The PDK used here is IHP SG13G2 with a modified .lib file: the timing, capacitance and power values were changed, while the .lef, .gds and wire RC files are unchanged. All results below are for the modified .lib, and differ from what the original PDK gives.

<file path="src/rtl/prog_load_ctrl.sv">
`default_nettype none
// ============================================================================
// Module      : prog_load_ctrl
// Description : Boot/run sequencer for the single-cycle MIPS core. Takes a
//               program as a valid/ready word stream and writes it into
//               instruction memory from address 0. Once the last word is in,
//               it releases the core, then halts the core when it fetches the
//               halt instruction or when the watchdog expires.
// Revision    : 1.0 - initial release
// ----------------------------------------------------------------------------
// Ports
//   clk_i          clock; all state changes on the rising edge
//   reset_i        synchronous active-high reset
//   start_load_i   pulse: begin, restart or abort into a program load
//   ld_valid_i     load-stream word valid
//   ld_data_i      load-stream word
//   ld_last_i      final word of the program (only counts with ld_valid_i)
//   ld_ready_o     controller accepts a word this cycle
//   imem_we_o      instruction-memory write enable
//   imem_addr_o    instruction-memory write address
//   imem_wdata_o   instruction-memory write data
//   instr_i        instruction the core is fetching this cycle
//   cpu_reset_o    holds the core's PC and registers in reset
//   cpu_run_o      core may advance its PC this cycle
//   halted_o       core stopped (halt instruction or watchdog)
//   timeout_o      the halt was caused by the watchdog
//   overflow_o     load filled DEPTH words without seeing ld_last
//   word_count_o   words written in the last or current load
//   run_cycles_o   cycles spent in RUN since the core was released
// ============================================================================
module prog_load_ctrl #(
  parameter int          ADDR_W     = 9,
  parameter int          DEPTH      = 512,
  parameter logic [31:0] HALT_INSTR = 32'hFFFF_FFFF,
  parameter int          WDOG_W     = 16
) (
  input  logic              clk_i,
  input  logic              reset_i,
  input  logic              start_load_i,
  input  logic              ld_valid_i,
  input  logic [31:0]       ld_data_i,
  input  logic              ld_last_i,
  output logic              ld_ready_o,
  output logic              imem_we_o,
  output logic [ADDR_W-1:0] imem_addr_o,
  output logic [31:0]       imem_wdata_o,
  input  logic [31:0]       instr_i,
  output logic              cpu_reset_o,
  output logic              cpu_run_o,
  output logic              halted_o,
  output logic              timeout_o,
  output logic              overflow_o,
  output logic [ADDR_W:0]   word_count_o,
  output logic [WDOG_W-1:0] run_cycles_o
);

  typedef enum logic [2:0] {
    ST_IDLE = 3'd0,
    ST_LOAD = 3'd1,
    ST_BOOT = 3'd2,
    ST_RUN  = 3'd3,
    ST_HALT = 3'd4
  } state_e;

  // Index of the last word that fits in memory; taking it without ld_last
  // means the program is too long.
  localparam int unsigned     LAST_IDX_I = DEPTH - 1;
  localparam logic [ADDR_W:0] LAST_IDX   = LAST_IDX_I[ADDR_W:0];
  localparam logic [WDOG_W-1:0] WDOG_MAX = '1;

  state_e              state_q, state_d;
  logic [ADDR_W:0]     word_count_q, word_count_d;
  logic                overflow_q, overflow_d;
  logic                halted_q, halted_d;
  logic                timeout_q, timeout_d;
  logic [WDOG_W-1:0]   run_cycles_q, run_cycles_d;
  logic                we_q, we_d;
  logic [ADDR_W-1:0]   addr_q, addr_d;
  logic [31:0]         wdata_q, wdata_d;
  logic                ld_ready;
  logic                handshake;

  assign ld_ready  = (state_q == ST_LOAD);
  assign handshake = ld_valid_i & ld_ready;

  // --------------------------------------------------------------------------
  // State and datapath registers
  // --------------------------------------------------------------------------
  always_ff @(posedge clk_i) begin
    if (reset_i) begin
      state_q      <= ST_IDLE;
      word_count_q <= '0;
      overflow_q   <= 1'b0;
      halted_q     <= 1'b0;
      timeout_q    <= 1'b0;
      run_cycles_q <= '0;
      we_q         <= 1'b0;
      addr_q       <= '0;
      wdata_q      <= '0;
    end else begin
      state_q      <= state_d;
      word_count_q <= word_count_d;
      overflow_q   <= overflow_d;
      halted_q     <= halted_d;
      timeout_q    <= timeout_d;
      run_cycles_q <= run_cycles_d;
      we_q         <= we_d;
      addr_q       <= addr_d;
      wdata_q      <= wdata_d;
    end
  end

  // --------------------------------------------------------------------------
  // Next-state logic
  // --------------------------------------------------------------------------
  always_comb begin
    state_d      = state_q;
    word_count_d = word_count_q;
    overflow_d   = overflow_q;
    halted_d     = halted_q;
    timeout_d    = timeout_q;
    run_cycles_d = run_cycles_q;
    we_d         = 1'b0;
    addr_d       = addr_q;
    wdata_d      = wdata_q;

    if (start_load_i) begin
      // start_load wins in every state: it starts a fresh load from
      // address 0, aborts a running core, and drops any handshake offered
      // in the same cycle. The core is back in reset on the next cycle
      // because LOAD is not RUN.
      state_d      = ST_LOAD;
      word_count_d = '0;
      overflow_d   = 1'b0;
      halted_d     = 1'b0;
      timeout_d    = 1'b0;
    end else begin
      case (state_q)
        ST_IDLE: begin
          state_d = ST_IDLE;
        end

        ST_LOAD: begin
          if (handshake) begin
            we_d         = 1'b1;
            addr_d       = word_count_q[ADDR_W-1:0];
            wdata_d      = ld_data_i;
            word_count_d = word_count_q + 1'b1;
            if (ld_last_i) begin
              state_d = ST_BOOT;
            end else if (word_count_q == LAST_IDX) begin
              // The memory is full and the program has not ended. The
              // final word is still written, but the core is not released.
              overflow_d = 1'b1;
              state_d    = ST_IDLE;
            end
          end
        end

        ST_BOOT: begin
          // Lets the last registered write land before the core fetches.
          state_d      = ST_RUN;
          run_cycles_d = '0;
          halted_d     = 1'b0;
          timeout_d    = 1'b0;
        end

        ST_RUN: begin
          // The halt instruction is checked before the watchdog so a halt
          // fetched in the expiry cycle is not reported as a timeout.
          if (instr_i == HALT_INSTR) begin
            state_d  = ST_HALT;
            halted_d = 1'b1;
          end else if (run_cycles_q == WDOG_MAX) begin
            state_d   = ST_HALT;
            halted_d  = 1'b1;
            timeout_d = 1'b1;
          end else begin
            run_cycles_d = run_cycles_q + 1'b1;
          end
        end

        ST_HALT: begin
          state_d = ST_HALT;
        end

        default: begin
          state_d = ST_IDLE;
        end
      endcase
    end
  end

  // --------------------------------------------------------------------------
  // Outputs
  // --------------------------------------------------------------------------
  assign ld_ready_o   = ld_ready;
  assign imem_we_o    = we_q;
  assign imem_addr_o  = addr_q;
  assign imem_wdata_o = wdata_q;
  assign cpu_reset_o  = (state_q != ST_RUN);
  assign cpu_run_o    = (state_q == ST_RUN);
  assign halted_o     = halted_q;
  assign timeout_o    = timeout_q;
  assign overflow_o   = overflow_q;
  assign word_count_o = word_count_q;
  assign run_cycles_o = run_cycles_q;

endmodule
`default_nettype wire

</file>
<file path="config.mk">
export PLATFORM = ihp-sg13g2
export DESIGN_NAME = prog_load_ctrl
export DESIGN_NICKNAME = d
export VERILOG_FILES = /design/src/rtl/prog_load_ctrl.sv
export SDC_FILE = /design/constraint.sdc
export NUM_CORES = 1
export LEC_CHECK = 0
export BUFFER_PORTS_ARGS = -buffer_cell sg13g2_buf_2
export CAP_MARGIN = 30
export CORE_MARGIN = 24
export CORE_UTILIZATION = 35
export CTS_CLUSTER_DIAMETER = 80
export DETAILED_ROUTE_END_ITERATION = 12
export LIB_FILES = /design/modified/sg13g2_stdcell_typ_1p20V_25C.lib
export PLACE_DENSITY_LB_ADDON = 0.12
export SYNTH_ARGS = -nofsm -noshare
export SYNTH_HDL_FRONTEND = slang
export SYNTH_SLANG_ARGS = --single-unit
</file>
<file path="constraint.sdc">
create_clock -name clk_i -period 2.7 [get_ports clk_i]
set_clock_uncertainty 0.15 [all_clocks]
set_input_delay 0.135 -clock clk_i [delete_from_list [all_inputs] [get_ports clk_i]]
set_output_delay 0.135 -clock clk_i [all_outputs]
set_load 0.01 [all_outputs]
</file>
<file path="ihp-sg13g2_excerpts/config.mk">
# Some lines of ihp-sg13g2/config.mk
# The design's config.mk overrides what is set with ?=.
export DONT_USE_CELLS += \
sg13g2_lgcp_1 \
sg13g2_sighold \
sg13g2_slgcp_1 \
sg13g2_dfrbp_2
export CORE_MARGIN ?= 17.5
export PLACE_DENSITY ?= 0.65
export MIN_ROUTING_LAYER    ?= Metal2
export MAX_ROUTING_LAYER    ?= Metal5
</file>
<file path="ihp-sg13g2_excerpts/tech.lef">
# Some lines of ihp-sg13g2/lef/sg13g2_tech.lef
LAYER Metal2
  TYPE ROUTING ;
  DIRECTION VERTICAL ;
  PITCH 0.48 ;
  WIDTH 0.20 ;
END Metal2
LAYER Metal3
  TYPE ROUTING ;
  DIRECTION HORIZONTAL ;
  PITCH 0.42 ;
  WIDTH 0.20 ;
END Metal3
LAYER Metal4
  TYPE ROUTING ;
  DIRECTION VERTICAL ;
  PITCH 0.48 ;
  WIDTH 0.20 ;
END Metal4
LAYER Metal5
  TYPE ROUTING ;
  DIRECTION HORIZONTAL ;
  PITCH 0.42 ;
  WIDTH 0.20 ;
END Metal5
# Some lines of ihp-sg13g2/lef/sg13g2_stdcell.lef
SITE CoreSite
  CLASS CORE ;
  SIZE 0.48 BY 3.78 ;
END CoreSite
</file>
<file path="ihp-sg13g2_excerpts/setRC.tcl">
# Some lines of ihp-sg13g2/setRC.tcl
# Resistance in kohm and capacitance in pF, per um of wire. Final timing uses extracted values instead.
set_layer_rc -layer Metal2 -resistance 2.53519E-03 -capacitance 1.69121E-04
set_layer_rc -layer Metal3 -resistance 1.54329E-03 -capacitance 1.82832E-04
set_layer_rc -layer Metal4 -resistance 6.31424E-04 -capacitance 1.66454E-04
set_layer_rc -layer Metal5 -resistance 6.84051E-04 -capacitance 8.57431E-05
set_wire_rc -signal -resistance 2.07259E-03 -capacitance 1.73072E-04
set_wire_rc -clock -resistance 2.48603E-03 -capacitance 1.44812E-04
</file>
<file path="ihp-sg13g2_excerpts/modified/cells.lib">
/* modified .lib (not the original values) */
/* Excerpt of the modified library that the flow read. Cells: for some kinds of gate, the type with
   the most instances after synthesis of run 1. Some cells of the worst setup path after synthesis
   of run 1 are included. Some of that path's arcs have their delay table, with only the index
   points near the path's slews and loads. Where several tables fit an arc's edges, the slowest sets
   its delay; tables that set no delay on this path are left out. The other tables are samples, cut
   to their first index points. Other cells, attributes and tables are omitted. */
/* /design/modified/sg13g2_stdcell_typ_1p20V_25C.lib (modified) */
library (sg13g2_stdcell_typ_1p20V_25C) {
  delay_model : table_lookup;
  capacitive_load_unit (1,pf);
  leakage_power_unit : "1pW";
  time_unit : "1ns";
  voltage_unit : "1V";
  input_threshold_pct_fall : 50;
  input_threshold_pct_rise : 50;
  nom_voltage : 1.2;
  output_threshold_pct_fall : 50;
  output_threshold_pct_rise : 50;
  slew_lower_threshold_pct_fall : 20;
  slew_lower_threshold_pct_rise : 20;
  slew_upper_threshold_pct_fall : 80;
  slew_upper_threshold_pct_rise : 80;
  power_lut_template (POWER_7x7ds1) {
    variable_1 : input_transition_time;
    variable_2 : total_output_net_capacitance;
  }
  lu_table_template (TIMING_DELAY_7x7ds1) {
    variable_1 : input_net_transition;
    variable_2 : total_output_net_capacitance;
  }
  power_lut_template (passive_POWER_7x1ds1) {
    variable_1 : input_transition_time;
  }
  cell (sg13g2_a21oi_1) {
    area : 9.072;
    cell_leakage_power : 78.9891;
    pin (Y) {
      direction : "output";
      function : "!((A1*A2)+B1)";
      max_capacitance : 0.3;
      internal_power () {
        related_pin : "B1";
        rise_power (POWER_7x7ds1) {
          index_1 ("0.0186, 0.0966");
          index_2 ("0.001, 0.0234");
          values ( \
            "0.00191816, 0.00230087", \
            "0.00186732, 0.00208801" \
          );
        }
      }
    }
    pin (A1) {
      direction : "input";
      capacitance : 0.00268239;
    }
    pin (A2) {
      direction : "input";
      capacitance : 0.00271405;
    }
    pin (B1) {
      direction : "input";
      capacitance : 0.00256168;
    }
  }
  cell (sg13g2_a22oi_1) {
    area : 10.8486;
    pin (Y) {
      direction : "output";
      function : "!((A1*A2)+(B1*B2))";
      max_capacitance : 0.3;
      timing () {
        related_pin : "B1";
        timing_sense : negative_unate;
        timing_type : combinational;
        when : "(A1 * !A2)";
        cell_fall (TIMING_DELAY_7x7ds1) {
          index_1 ("0.0186, 0.0966, 0.174");
          index_2 ("0.001, 0.0234");
          values ( \
            "0.0290742, 0.098067", \
            "0.0481547, 0.125634", \
            "0.0597547, 0.149003" \
          );
        }
      }
    }
    pin (A1) {
      direction : "input";
      capacitance : 0.00276221;
    }
    pin (A2) {
      direction : "input";
      capacitance : 0.00275516;
    }
    pin (B1) {
      direction : "input";
      capacitance : 0.0027037;
    }
    pin (B2) {
      direction : "input";
      capacitance : 0.0026837;
    }
  }
  cell (sg13g2_and2_1) {
    area : 9.072;
    cell_leakage_power : 68.805;
    pin (X) {
      direction : "output";
      function : "(A*B)";
      max_capacitance : 0.3;
      timing () {
        related_pin : "B";
        timing_sense : positive_unate;
        timing_type : combinational;
        cell_rise (TIMING_DELAY_7x7ds1) {
          index_1 ("0.0186, 0.0966");
          index_2 ("0.001, 0.0234, 0.039");
          values ( \
            "0.0673212, 0.132722, 0.174132", \
            "0.0966929, 0.162843, 0.204307" \
          );
        }
      }
    }
    pin (A) {
      direction : "input";
      capacitance : 0.00236458;
    }
    pin (B) {
      direction : "input";
      capacitance : 0.00235859;
    }
  }
  cell (sg13g2_buf_1) {
    area : 7.2576;
    cell_leakage_power : 37.5078;
    pin (X) {
      direction : "output";
      function : "A";
      max_capacitance : 0.3;
    }
    pin (A) {
      direction : "input";
      capacitance : 0.00226339;
    }
  }
  cell (sg13g2_buf_8) {
    area : 23.5872;
    pin (X) {
      direction : "output";
      function : "A";
      max_capacitance : 2.4;
      timing () {
        related_pin : "A";
        timing_sense : positive_unate;
        timing_type : combinational;
        cell_rise (TIMING_DELAY_7x7ds1) {
          index_1 ("0.0186, 0.0966");
          index_2 ("0.001, 0.1872");
          values ( \
            "0.049166, 0.113266", \
            "0.0824371, 0.147572" \
          );
        }
      }
    }
    pin (A) {
      direction : "input";
      capacitance : 0.00856578;
    }
  }
  cell (sg13g2_dfrbpq_1) {
    area : 48.9888;
    cell_leakage_power : 285.889;
    pin (Q) {
      direction : "output";
      function : "IQ";
      max_capacitance : 0.3;
      timing () {
        related_pin : "CLK";
        timing_sense : non_unate;
        timing_type : rising_edge;
        cell_rise (TIMING_DELAY_7x7ds1) {
          index_1 ("0.0186, 0.0966, 0.174");
          index_2 ("0.0234, 0.039, 0.0648");
          values ( \
            "0.223772, 0.267521, 0.340109", \
            "0.262299, 0.306165, 0.378392", \
            "0.288102, 0.331958, 0.404174" \
          );
        }
      }
    }
    pin (CLK) {
      direction : "input";
      capacitance : 0.00357289;
      internal_power () {
        rise_power (passive_POWER_7x1ds1) {
          index_1 ("0.0186, 0.0966");
          values ( \
            "0.0118201, 0.0114067" \
          );
        }
      }
    }
    pin (D) {
      direction : "input";
      capacitance : 0.00183131;
    }
    pin (RESET_B) {
      direction : "input";
      capacitance : 0.00656179;
    }
    ff (IQ,IQN) {
      clear : "RESET_B'";
      clocked_on : "CLK";
      next_state : "D";
    }
  }
  cell (sg13g2_inv_1) {
    area : 5.4432;
    cell_leakage_power : 46.6224;
    pin (Y) {
      direction : "output";
      function : "!(A)";
      max_capacitance : 0.3;
      timing () {
        related_pin : "A";
        timing_sense : negative_unate;
        timing_type : combinational;
        cell_rise (TIMING_DELAY_7x7ds1) {
          index_1 ("0.0186, 0.0966, 0.174");
          index_2 ("0.001, 0.0234, 0.039");
          values ( \
            "0.0183026, 0.0755582, 0.114042", \
            "0.0354517, 0.113367, 0.153384", \
            "0.0440188, 0.143317, 0.188001" \
          );
        }
      }
    }
    pin (A) {
      direction : "input";
      capacitance : 0.0026954;
    }
  }
  cell (sg13g2_mux2_1) {
    area : 18.144;
    cell_leakage_power : 174.901;
    pin (X) {
      direction : "output";
      function : "(!S*A0)+(S*A1)";
      max_capacitance : 0.3;
      timing () {
        related_pin : "A0";
        timing_sense : positive_unate;
        timing_type : combinational;
        cell_rise (TIMING_DELAY_7x7ds1) {
          index_1 ("0.0186, 0.0966");
          index_2 ("0.001, 0.0234");
          values ( \
            "0.0552114, 0.104564", \
            "0.0800298, 0.129615" \
          );
        }
      }
    }
    pin (A0) {
      direction : "input";
      capacitance : 0.00342008;
    }
    pin (A1) {
      direction : "input";
      capacitance : 0.00354807;
    }
    pin (S) {
      direction : "input";
      capacitance : 0.00621188;
    }
  }
  cell (sg13g2_nand2_1) {
    area : 7.2576;
    cell_leakage_power : 53.6221;
    pin (Y) {
      direction : "output";
      function : "!(A*B)";
      max_capacitance : 0.3;
      timing () {
        related_pin : "A";
        timing_sense : negative_unate;
        timing_type : combinational;
        cell_rise (TIMING_DELAY_7x7ds1) {
          index_1 ("0.0186, 0.0966");
          index_2 ("0.001, 0.0234, 0.039");
          values ( \
            "0.0159026, 0.0608022, 0.0910672", \
            "0.0305939, 0.0906591, 0.122004" \
          );
        }
      }
      internal_power () {
        related_pin : "B";
        rise_power (POWER_7x7ds1) {
          index_1 ("0.0186, 0.0966, 0.174");
          index_2 ("0.001, 0.0234");
          values ( \
            "0.0015537, 0.00167122", \
            "0.00143219, 0.00156279", \
            "0.00152486, 0.00151367" \
          );
        }
      }
    }
    pin (A) {
      direction : "input";
      capacitance : 0.00259734;
    }
    pin (B) {
      direction : "input";
      capacitance : 0.00268031;
    }
  }
  cell (sg13g2_nor2_1) {
    area : 7.2576;
    cell_leakage_power : 50.5833;
    pin (Y) {
      direction : "output";
      function : "!(A+B)";
      max_capacitance : 0.3;
      timing () {
        related_pin : "A";
        timing_sense : negative_unate;
        timing_type : combinational;
        cell_rise (TIMING_DELAY_7x7ds1) {
          index_1 ("0.0186, 0.0966");
          index_2 ("0.001, 0.0234, 0.039");
          values ( \
            "0.0218129, 0.0899168, 0.136602", \
            "0.0341175, 0.106101, 0.152943" \
          );
        }
      }
    }
    pin (A) {
      direction : "input";
      capacitance : 0.00276702;
    }
    pin (B) {
      direction : "input";
      capacitance : 0.00265634;
    }
  }
  cell (sg13g2_o21ai_1) {
    area : 9.072;
    cell_leakage_power : 51.9224;
    pin (Y) {
      direction : "output";
      function : "!((A1+A2)*B1)";
      max_capacitance : 0.3;
      timing () {
        related_pin : "A2";
        timing_sense : negative_unate;
        timing_type : combinational;
        cell_rise (TIMING_DELAY_7x7ds1) {
          index_1 ("0.0186, 0.0966");
          index_2 ("0.001, 0.0234, 0.039");
          values ( \
            "0.0333358, 0.123327, 0.18453", \
            "0.0501015, 0.143635, 0.205038" \
          );
        }
      }
    }
    pin (A1) {
      direction : "input";
      capacitance : 0.00286582;
    }
    pin (A2) {
      direction : "input";
      capacitance : 0.00283951;
    }
    pin (B1) {
      direction : "input";
      capacitance : 0.00272819;
    }
  }
  cell (sg13g2_or2_1) {
    area : 9.072;
    cell_leakage_power : 45.958;
    pin (X) {
      direction : "output";
      function : "(A+B)";
      max_capacitance : 0.3;
      timing () {
        related_pin : "A";
        timing_sense : positive_unate;
        timing_type : combinational;
        cell_rise (TIMING_DELAY_7x7ds1) {
          index_1 ("0.0186, 0.0966, 0.174");
          index_2 ("0.001, 0.0234, 0.039");
          values ( \
            "0.0569304, 0.123564, 0.167432", \
            "0.0944657, 0.161628, 0.205549", \
            "0.118672, 0.186713, 0.230592" \
          );
        }
      }
    }
    pin (A) {
      direction : "input";
      capacitance : 0.00229594;
    }
    pin (B) {
      direction : "input";
      capacitance : 0.00213632;
    }
  }
  cell (sg13g2_tiehi) {
    area : 7.2576;
    cell_leakage_power : 23.8071;
    pin (L_HI) {
      direction : "output";
      function : "1";
    }
  }
  cell (sg13g2_xor2_1) {
    area : 14.5152;
    cell_leakage_power : 121.979;
    pin (X) {
      direction : "output";
      function : "(A^B)";
      max_capacitance : 0.3;
      timing () {
        related_pin : "A";
        timing_sense : non_unate;
        timing_type : combinational;
        cell_rise (TIMING_DELAY_7x7ds1) {
          index_1 ("0.0186, 0.0966");
          index_2 ("0.001, 0.0234");
          values ( \
            "0.0334739, 0.10868", \
            "0.0497836, 0.127547" \
          );
        }
      }
    }
    pin (A) {
      direction : "input";
      capacitance : 0.00586018;
    }
    pin (B) {
      direction : "input";
      capacitance : 0.00523832;
    }
  }
}
</file>
# results with the modified .lib
# Word level (Yosys, flattened, before mapping)

Index checks and enable logic that the tools add are counted.

Bits in registers: 74
Input bits: 69
Output and inout bits: 74
Word-level logic and storage cells: 60

$add $sub $neg: 2
Equality and inequality tests: 17
Multiplexer cells: 16
Bitwise operators: 4
Reduce and logical (&&, ||, !) cells: 11

Operators by type and width:

| kind                  | number |
|---|---|
| $eq 32x32->1 const B  | 1 |
| $mux 16               | 2 |
| $pmux 16 s2           | 1 |
| $add 16x1->16 const B | 1 |
| $eq 16x16->1 const B  | 1 |
| $mux 3                | 5 |
| $pmux 3 s4            | 1 |
| $reduce_and 3->1      | 4 |
| $add 10x1->10 const B | 1 |
| $eq 10x9->1 const B   | 1 |
| $ne 3x2->1 const B    | 3 |
| $reduce_and 4->1      | 2 |
| $eq 3x2->1 const B    | 2 |
| $mux 1                | 5 |
| $ne 2x1->1 const B    | 2 |
| $ne 2x2->1 const B    | 2 |
| $ne 4x2->1 const B    | 1 |
| $ne 4x3->1 const B    | 1 |
| $pmux 1 s2            | 2 |
| $reduce_and 2->1      | 2 |
| $eq 3x1->1 const B    | 1 |
| $eq 3x3->1 const B    | 1 |
| $ne 3x1->1 const B    | 1 |
| $not 1->1             | 3 |
| 4 further kinds       | 4 |

# Longest topological paths before layout

Gate-level depths: netlist of run 1.

Depth after elaboration: 6
Depth in mapped cells: 8

# Least setup slack after synthesis of run 1

Ideal clock, no wire load.

Path type: reg-to-reg
Start point: register run_cycles_q[0], in the netlist run_cycles_o[0]
End point: register state_q[2]
Setup time: 0.117 ns
Arrival: 0.913 ns
Setup slack: 1.519 ns
Stages on the path, launching flop included: 8
Period minus slack after synthesis: 1.181 ns
Cells stage by stage: dfrbpq_1 -> and3_2 -> and4_2 -> buf_8 -> a22oi_1 -> buf_4 -> o21ai_1 -> and2_1

Longest elaborated chain between the ends: 3

Ends and longest elaborated chain:

| element                    | RTL line | RTL |
|---|---|---|
| from (decl)                | 76       | `logic [WDOG_W-1:0] run_cycles_q, run_cycles_d;` |
| from (signal assigned)     | 106      | `run_cycles_q <= run_cycles_d;` |
| $eq 16x16->1               | 174      | `end else if (run_cycles_q == WDOG_MAX) begin` |
| $ne 3x1->1 (no line)       | -        |  |
| $reduce_and 3->1 (no line) | -        |  |
| to (signal assigned)       | 101      | `state_q <= state_d;` |
| to (decl)                  | 71       | `state_e state_q, state_d;` |

Every way passes these cells.
A chain may end at the register's enable or synchronous reset.

# Worst setup path after layout of run 1

Start point: register run_cycles_q[4], in the netlist run_cycles_o[4]
End point: register state_q[1]

The elaborated chain is that of the path after synthesis.

# Cells and area after synthesis of run 1, for the excerpt's cell types

Cells by type:

| library cell     | number | total area (µm²) |
|---|---|---|
| nand2_1          | 95     | 689.5 |
| dfrbpq_1         | 74     | 3625.2 |
| a21oi_1          | 55     | 499.0 |
| nor2_1           | 32     | 232.2 |
| buf_1            | 20     | 145.2 |
| o21ai_1          | 14     | 127.0 |
| inv_1            | 12     | 65.3 |
| xor2_1           | 7      | 101.6 |
| and2_1           | 7      | 63.5 |
| or2_1            | 4      | 36.3 |
| a22oi_1          | 3      | 32.5 |
| buf_8            | 1      | 23.6 |
| mux2_1           | 1      | 18.1 |
| tiehi            | 1      | 7.3 |
| other types (20) | 101    | 1143.1 |
| all cells        | 427    | 6809.3 |

# Cell delays on the worst setup path before layout of run 1

Ideal clock, no wire load.

Path type: reg-to-reg
Clock arrival at the launching flip-flop: 0.0000 ns

Arcs:

| library cell | arc    | edges      | slew at the input (ns) | load capacitance (pF) | cell delay (ns) |
|---|---|---|---|---|---|
| dfrbpq_1     | CLK->Q | rise->rise | 0.0000                 | 0.0304                | 0.2343 |
| and3_2       | A->X   | rise->rise | 0.1326                 | 0.0134                | 0.1747 |
| and4_2       | C->X   | rise->rise | 0.0532                 | 0.0138                | 0.1945 |
| buf_8        | A->X   | rise->rise | 0.0605                 | 0.0265                | 0.0759 |
| a22oi_1      | B1->Y  | rise->fall | 0.0251                 | 0.0036                | 0.0386 |
| buf_4        | A->X   | fall->fall | 0.0414                 | 0.0215                | 0.0772 |
| o21ai_1      | A2->Y  | fall->rise | 0.0282                 | 0.0024                | 0.0411 |
| and2_1       | B->X   | rise->rise | 0.0375                 | 0.0018                | 0.0768 |

Arrival: 0.9130 ns
Required time: 2.4325 ns
Setup slack: 1.5195 ns

# results with the modified .lib
==> flow_summary.toml, run 1 <==
[logic_synthesis]
yosysMostFrequentCell = "nand2_1"
dominantRegCellSynth = "dfrbpq_1"
synthMuxAreaShare = 0.00266
synth_cells = 427
synth-xor-area-share = 0.0192
syn_area_sq_mm = 0.00681
synth-simple-area-share = 0.277
ys_ff_latch = 74
synth_area_leaders = "dfrbpq_1 (53%), nand2_1 (10%), a21oi_1 (7.3%)"
yosys.area.top_type = "dfrbpq_1"
netlist_top_cells_count = "nand2_1 (95), dfrbpq_1 (74), a21oi_1 (55)"
avgSynthCellArea_sq_um = 15.9
synth_comb_area_leader = "simple AND/OR/NAND/NOR gates"
yosysWarnings = 1
synth_compound_area_frac = 0.125
synth_top_area_share = 0.532
yosysSeqAreaShare = 0.532
yosysUniqueCellTypes = 34

[clock_tree]
cts_buffers = 17
cts_sinks = 74
path_clk_slew_ns = 0.02
clock_latency_ns = 0.25
cts_tree = "built"
cts_setup_buffers = 0
htree_levels = 4
cts-root-buf = "buf_8"
post_cts_resized = 0
clk_path_buf_depth = 2

[power]
internal_power_w = 0.00240
p_sw_w = 0.000480
switching_share = 0.167
p_leak_nw = 258
clkPwrFrac = 0.396
seq_power_share = 0.561
power_density_mw_per_mm2 = 285
irDropWorstVdd_mv = 9.72
finalPower_w = 0.00288
combPwrFrac = 0.044

[drt]
via_count = 3742
ant_nets = 0
drt_wl_total_mm = 17.2
first_pass_iters = 4
drc = 0
wl_per_cell_um = 24.3
via_per_inst = 5.30
wl_metal3_mm = 7.49
metal2Wirelength_mm = 9.58
first_iter_violations = 110
wl_metal4_um = 111

[worst_setup_path]
rrSetupSlack_ns = 1.01
cp_top_family = "buffers and inverters"
reg2reg_depth = 7
worst_r2r_endpoint = "state_q[1]"
criticalPathCategory = "reg2reg"
cp_max_fo = 8
crit_end = "state_q[1]"
crit_required_ns = 2.68
crit_arrival_ns = 1.67
start_kind = "flip-flop"
crit_cells = 7
end_kind = "flip-flop"
worstSetupStartpoint = "run_cycles_o[4]"
crit_slowest_cell = "dlygate4sd3_1"
r2r_start = "run_cycles_o[4]"
slowest_delay_ns = 0.34
worstPathCellList = "and4_1 > and4_2 > buf_1 > a22oi_1 > o21ai_1 > a221oi_1 > dlygate4sd3_1"
crit_buf_inv = 2

[floorplanning]
taps = 0
dieArea_sq_mm = 0.0352
die_w_um = 187
start_util = 0.359
fp.coreArea_sq_mm = 0.0189
fp-row-count = 36
die_y_um = 187
pin_count = 143

[sta]
fmax_mhz = 591
hold_viol_final = 0
fin_tns_setup_ns = 0
rsz0062_at_grt = "false"
slew_headroom = 0.887
finalCritPeriodShare = 0.626
setup_viol = 0
tightestPinTransition_ns = 0.284
drv_fanout = 1
fin_crit_ns = 1.69
maxSlewViolCount = 0

[cells_and_area]
layout.nets = 771
drive_gt1_frac = 0.244
diodes = 0
syn_to_final_growth_pct = 48.2

[global_routing]
grt_overflow = 0
antenna_found_initial = 0
grt_pass1_wl_mm = 26.4
grt_max_degree = 17
grt_pass1_vias = 3891
track_usage = 0.0656

[flow_run]
maxCapViolCount = 0

[placement]
port_buffers = 142
dpl.hpwl_mm = 13.6
gp_congestion = 0.524

[status]
outcome = "complete, but fails checks"
violations = "max-fanout violations"

[min_path]
hold_class = "in2reg"
[layout make-up]
cell class | instances | area [sq um]
clock buffer | 23 | 836
inverter | 12 | 65.3
fill | 1101 | 8850
timing repair buffer | 210 | 2140
sequential | 74 | 3630
tie | 74 | 537
multi-input combinational | 313 | 2880
[cells in the final DEF, fill, tap and decap left out, types with 16 or more instances in the layout]
| cell type | Yosys | routed |
|---|---|---|
| buf_2 | 5 | 142 |
| nand2_1 | 95 | 95 |
| dfrbpq_1 | 74 | 74 |
| tiehi | 1 | 74 |
| a21oi_1 | 55 | 55 |
| dlygate4sd3_1 | 0 | 40 |
| nor2_1 | 32 | 32 |
| buf_1 | 20 | 28 |
| nand4_1 | 21 | 21 |
| buf_16 | 0 | 16 |
[repair_timing]
item                                    in CTS  in global routing
endpoints found under the hold margin       48                  0
hold buffers                                40                  0
endpoints found under the setup margin       0                  0
[tightest hold or removal path, stage by stage]
cell	delay (ns)
buf_2	0.05
nand4_1	0.03
nor4_2	0.02
nand3_1	0.04
a21oi_1	0.05
nor2_1	0.03
[metal layers]
layer   global-route usage  share of wire  up-vias
Metal4                   0         0.0065        0
Metal2               0.166           0.56     1694
Metal1                   -              -     2013
Metal3               0.103           0.44       35
Metal5                   0              0        -
[worst min path at each step]
stage	cells past startpoint	start	end
2_1_floorplan	2	ld_data_i[14]	imem_wdata_o[14]
3_3_place_gp	2	imem_wdata_o[1]	imem_wdata_o[1]
3_5_place_dp	2	imem_wdata_o[10]	imem_wdata_o[10]
4_1_cts	6	instr_i[9]	run_cycles_o[15]
5_1_grt	6	instr_i[9]	run_cycles_o[15]
6_report	6	instr_i[9]	run_cycles_o[15]
[state kept, by name, indices dropped and copies added, names as in the netlist]
name and count:
halted_o 1, imem_addr_o 9, timeout_o 1, state_q 3, imem_we_o 1, overflow_o 1
imem_wdata_o 32, run_cycles_o 16, word_count_o 10
[per-stage QoR]
stage | cells | instance area (sq um) | hold WS [ns] | utilization | worst slack, ns
6_report | 706 | 10100 | 0.00925 | 0.533 | 1.01
4_1_cts | 706 | 10100 | 0.0000168 | 0.533 | 1.03
3_3_place_gp | 643 | 8600 | 0.109 | 0.454 | 1.25
3_5_place_dp | 643 | 8600 | 0.113 | 0.454 | 1.25
2_1_floorplan | 500 | 7340 | 0.0697 | - | 1.52
5_1_grt | 706 | 10100 | 0.0108 | 0.533 | 0.879
[cells by family (layout without fill, tap and decap cells)]
| logic type | Yosys count | in the layout |
|---|---|---|
| other cells | 1 | 74 |
| simple gates | 217 | 217 |
| mux | 1 | 1 |
| buf+inv | 39 | 245 |
| flops | 74 | 74 |
| xor+xnor | 9 | 9 |
| compound gates | 86 | 86 |
[power groups by stage]
stage	Combinational, W	Clock [W]	Sequential, W
3_5_place_dp	0.0000987	0	0.00163
5_1_grt	0.000140	0.00121	0.00162
4_1_cts	0.000125	0.00117	0.00162
6_report	0.000125	0.00114	0.00162
3_3_place_gp	0.0000977	0	0.00163
2_1_floorplan	0.0000462	0	0.00163
Note: power is estimated with default switching activity, not from simulation.
==> run 2, diff against run 1 <==
==> constraint.sdc (replaced) <==
create_clock -name clk_i -period 1.6 [get_ports clk_i]
set_clock_uncertainty 0.15 [all_clocks]
set_input_delay 0.08 -clock clk_i [delete_from_list [all_inputs] [get_ports clk_i]]
set_output_delay 0.08 -clock clk_i [all_outputs]
set_load 0.01 [all_outputs]
# results with the modified .lib
==> run 2 against run 1 <==
  * The flow still finishes with violations (max-fanout violations)
  * Utilization grew 1.1 points
  * Cell area grew 2.1%
  * First-iteration DRC count grew 59%
  * Sequential power grew 69%
  * Combinational power grew 81%
  * Sequential share of layout area shrank 0.74 points
  * Non-clock buffer count grew 17
  * Routed wire length grew 4.2%
  * Largest power group unchanged
==> flow_summary.toml, run 2 (synthesis results as in run 1) <==
[status]
outcome = "complete, but fails checks"
violations = "max-fanout violations"

[clock_tree]
htree_levels = 4
cts_setup_buffers = 0
cts_sinks = 74
cts-root-buf = "buf_8"
path_clk_slew_ns = 0.02
clk_path_buf_depth = 2
clock_latency_ns = 0.26
cts_tree = "built"
cts_buffers = 17

[worst_setup_path]
end_kind = "flip-flop"
crit_top_cell = "dlygate4sd3_1"
criticalPathCategory = "in2reg"
slowest_delay_ns = 0.37
crit_cells = 9
crit_required_ns = 1.58
crit_arrival_ns = 1.45
reg2reg_depth = 6
worstPathCellList = "dlygate4sd3_1 > buf_2 > nand4_1 > dlygate4sd3_1 > nor4_2 > nand3_1 > buf_1 > and3_1 > o21ai_1"
crit_slowest_cell = "dlygate4sd3_1"
start_kind = "primary input"
cp_max_fo = 8
cp_top_family = "buffers and inverters"
crit_buf_inv = 4
rrSetupSlack_ns = 0.25

[drt]
drc = 0
metal2Wirelength_mm = 10.2
ant_nets = 0
via_count = 3801
drt_wl_total_mm = 17.9
first_pass_iters = 4
first_iter_violations = 175
wl_metal4_um = 314
via_per_inst = 5.26
wl_per_cell_um = 24.8
wl_metal3_mm = 7.40

[min_path]
hold_class = "in2reg"
hold_depth = 6

[floorplanning]
fp.coreArea_sq_mm = 0.0189
die_w_um = 187
die_y_um = 187
fp-row-count = 36
dieArea_sq_mm = 0.0352
taps = 0
pin_count = 143
start_util = 0.359

[global_routing]
antenna_found_initial = 0
grt_overflow = 0
grt_pass1_wl_mm = 27.4
grt_max_degree = 17
gr-max-usage-layer = "Metal2"
grtUsagemetal4 = 0
track_usage = 0.0682
grt_pass1_vias = 3932
grtUsagemetal2 = 0.180
use_metal3 = 0.102

[cells_and_area]
fillCellCount = 1067
layout.nets = 788
diodes = 0
syn_to_final_growth_pct = 51.3
final_cell_mix = "buf_2 (142), nand2_1 (95), dfrbpq_1 (74), tiehi (74), a21oi_1 (55)"
design_area_sq_mm = 0.0103
final_common_cell = "buf_2"
largest_register_ffs = 32
drive_gt1_frac = 0.239
fin_cells = 723

[sta]
setup_ws_ns = 0.126
maxSlewViolCount = 0
fmax_mhz = 679
fin_crit_ns = 1.47
drv_fanout = 1
finalCritPeriodShare = 0.921
slew_headroom = 0.888
rsz0062_at_grt = "false"
setup_viol = 0
tightestPinTransition_ns = 0.281
hold_viol_final = 0
fin_tns_setup_ns = 0

[placement]
port_buffers = 142
post-place-ws_ns = 0.320
dpl.hpwl_mm = 13.9
placed_cells = 652
gp_congestion = 0.521
placed_area_sq_mm = 0.00868

[power]
p_leak_nw = 256
power_density_mw_per_mm2 = 474
irDropWorstVdd_mv = 17.1

[flow_run]
maxCapViolCount = 0
[run 2: cell count changes in the layout (fill, tap and decap cells not counted)]
| cell | change |
|---|---|
| dlygate4sd3_1 | +8 |
| buf_8 | +1 |
| buf_1 | +8 |
[run 2: worst paths after layout]
path                                       start                to
worst min register to register  imem_wdata_o[11]  imem_wdata_o[11]
worst max register to register        state_q[2]  imem_wdata_o[25]
worst min-delay path                 instr_i[12]  run_cycles_o[11]
worst max-delay path                  instr_i[9]   run_cycles_o[2]
[run 2: timing repair]
item | CTS | global route
endpoints found under the setup margin | 0 | 0
gates resized for setup | 0 | 0
hold buffers | 48 | 0
hold endpoints to repair | 54 | 0
[run 2: cell type report]
| type | count | area, sq um | share of cell area |
|---|---|---|---|
| Tie cell | 74 | 537 | 0.0521 |
| Multi-Input combinational cell | 313 | 2880 | 0.280 |
| Sequential cell | 74 | 3630 | 0.352 |
| Clock buffer | 23 | 836 | 0.0812 |
| Timing Repair Buffer | 227 | 2360 | 0.229 |
| Inverter | 12 | 65.3 | 0.00634 |
[run 2: per-stage QoR]
step                hold WS, ns   util  power, W
finish                   0.0126  0.544   0.00488
global route             0.0379  0.544   0.00502
CTS                     0.00469  0.544   0.00492
detailed placement       0.0726  0.458   0.00292
global placement         0.0698  0.458   0.00291
floorplan                0.0147      -   0.00283
[run 2: tightest hold or removal path, cell delays in order]
cell     delay, ns
buf_2         0.05
nand4_1       0.02
nor4_1        0.03
nand3_1       0.07
and2_1        0.09
o21ai_1       0.03
[run 2: per-layer routing]
metal,part of all wire,vias to the layer above
Metal3,0.41,74
Metal5,0,-
Metal2,0.57,1685
Metal4,0.018,0
Metal1,-,2042
[run 2: power breakdown]
| group | total [W] | switching [W] | internal, W |
|---|---|---|---|
| logic | 0.000226 | 0.000117 | 0.000108 |
| registers | 0.00273 | 0.00000880 | 0.00272 |
| clock network | 0.00193 | 0.000696 | 0.00123 |
| total | 0.00488 | 0.000822 | 0.00406 |
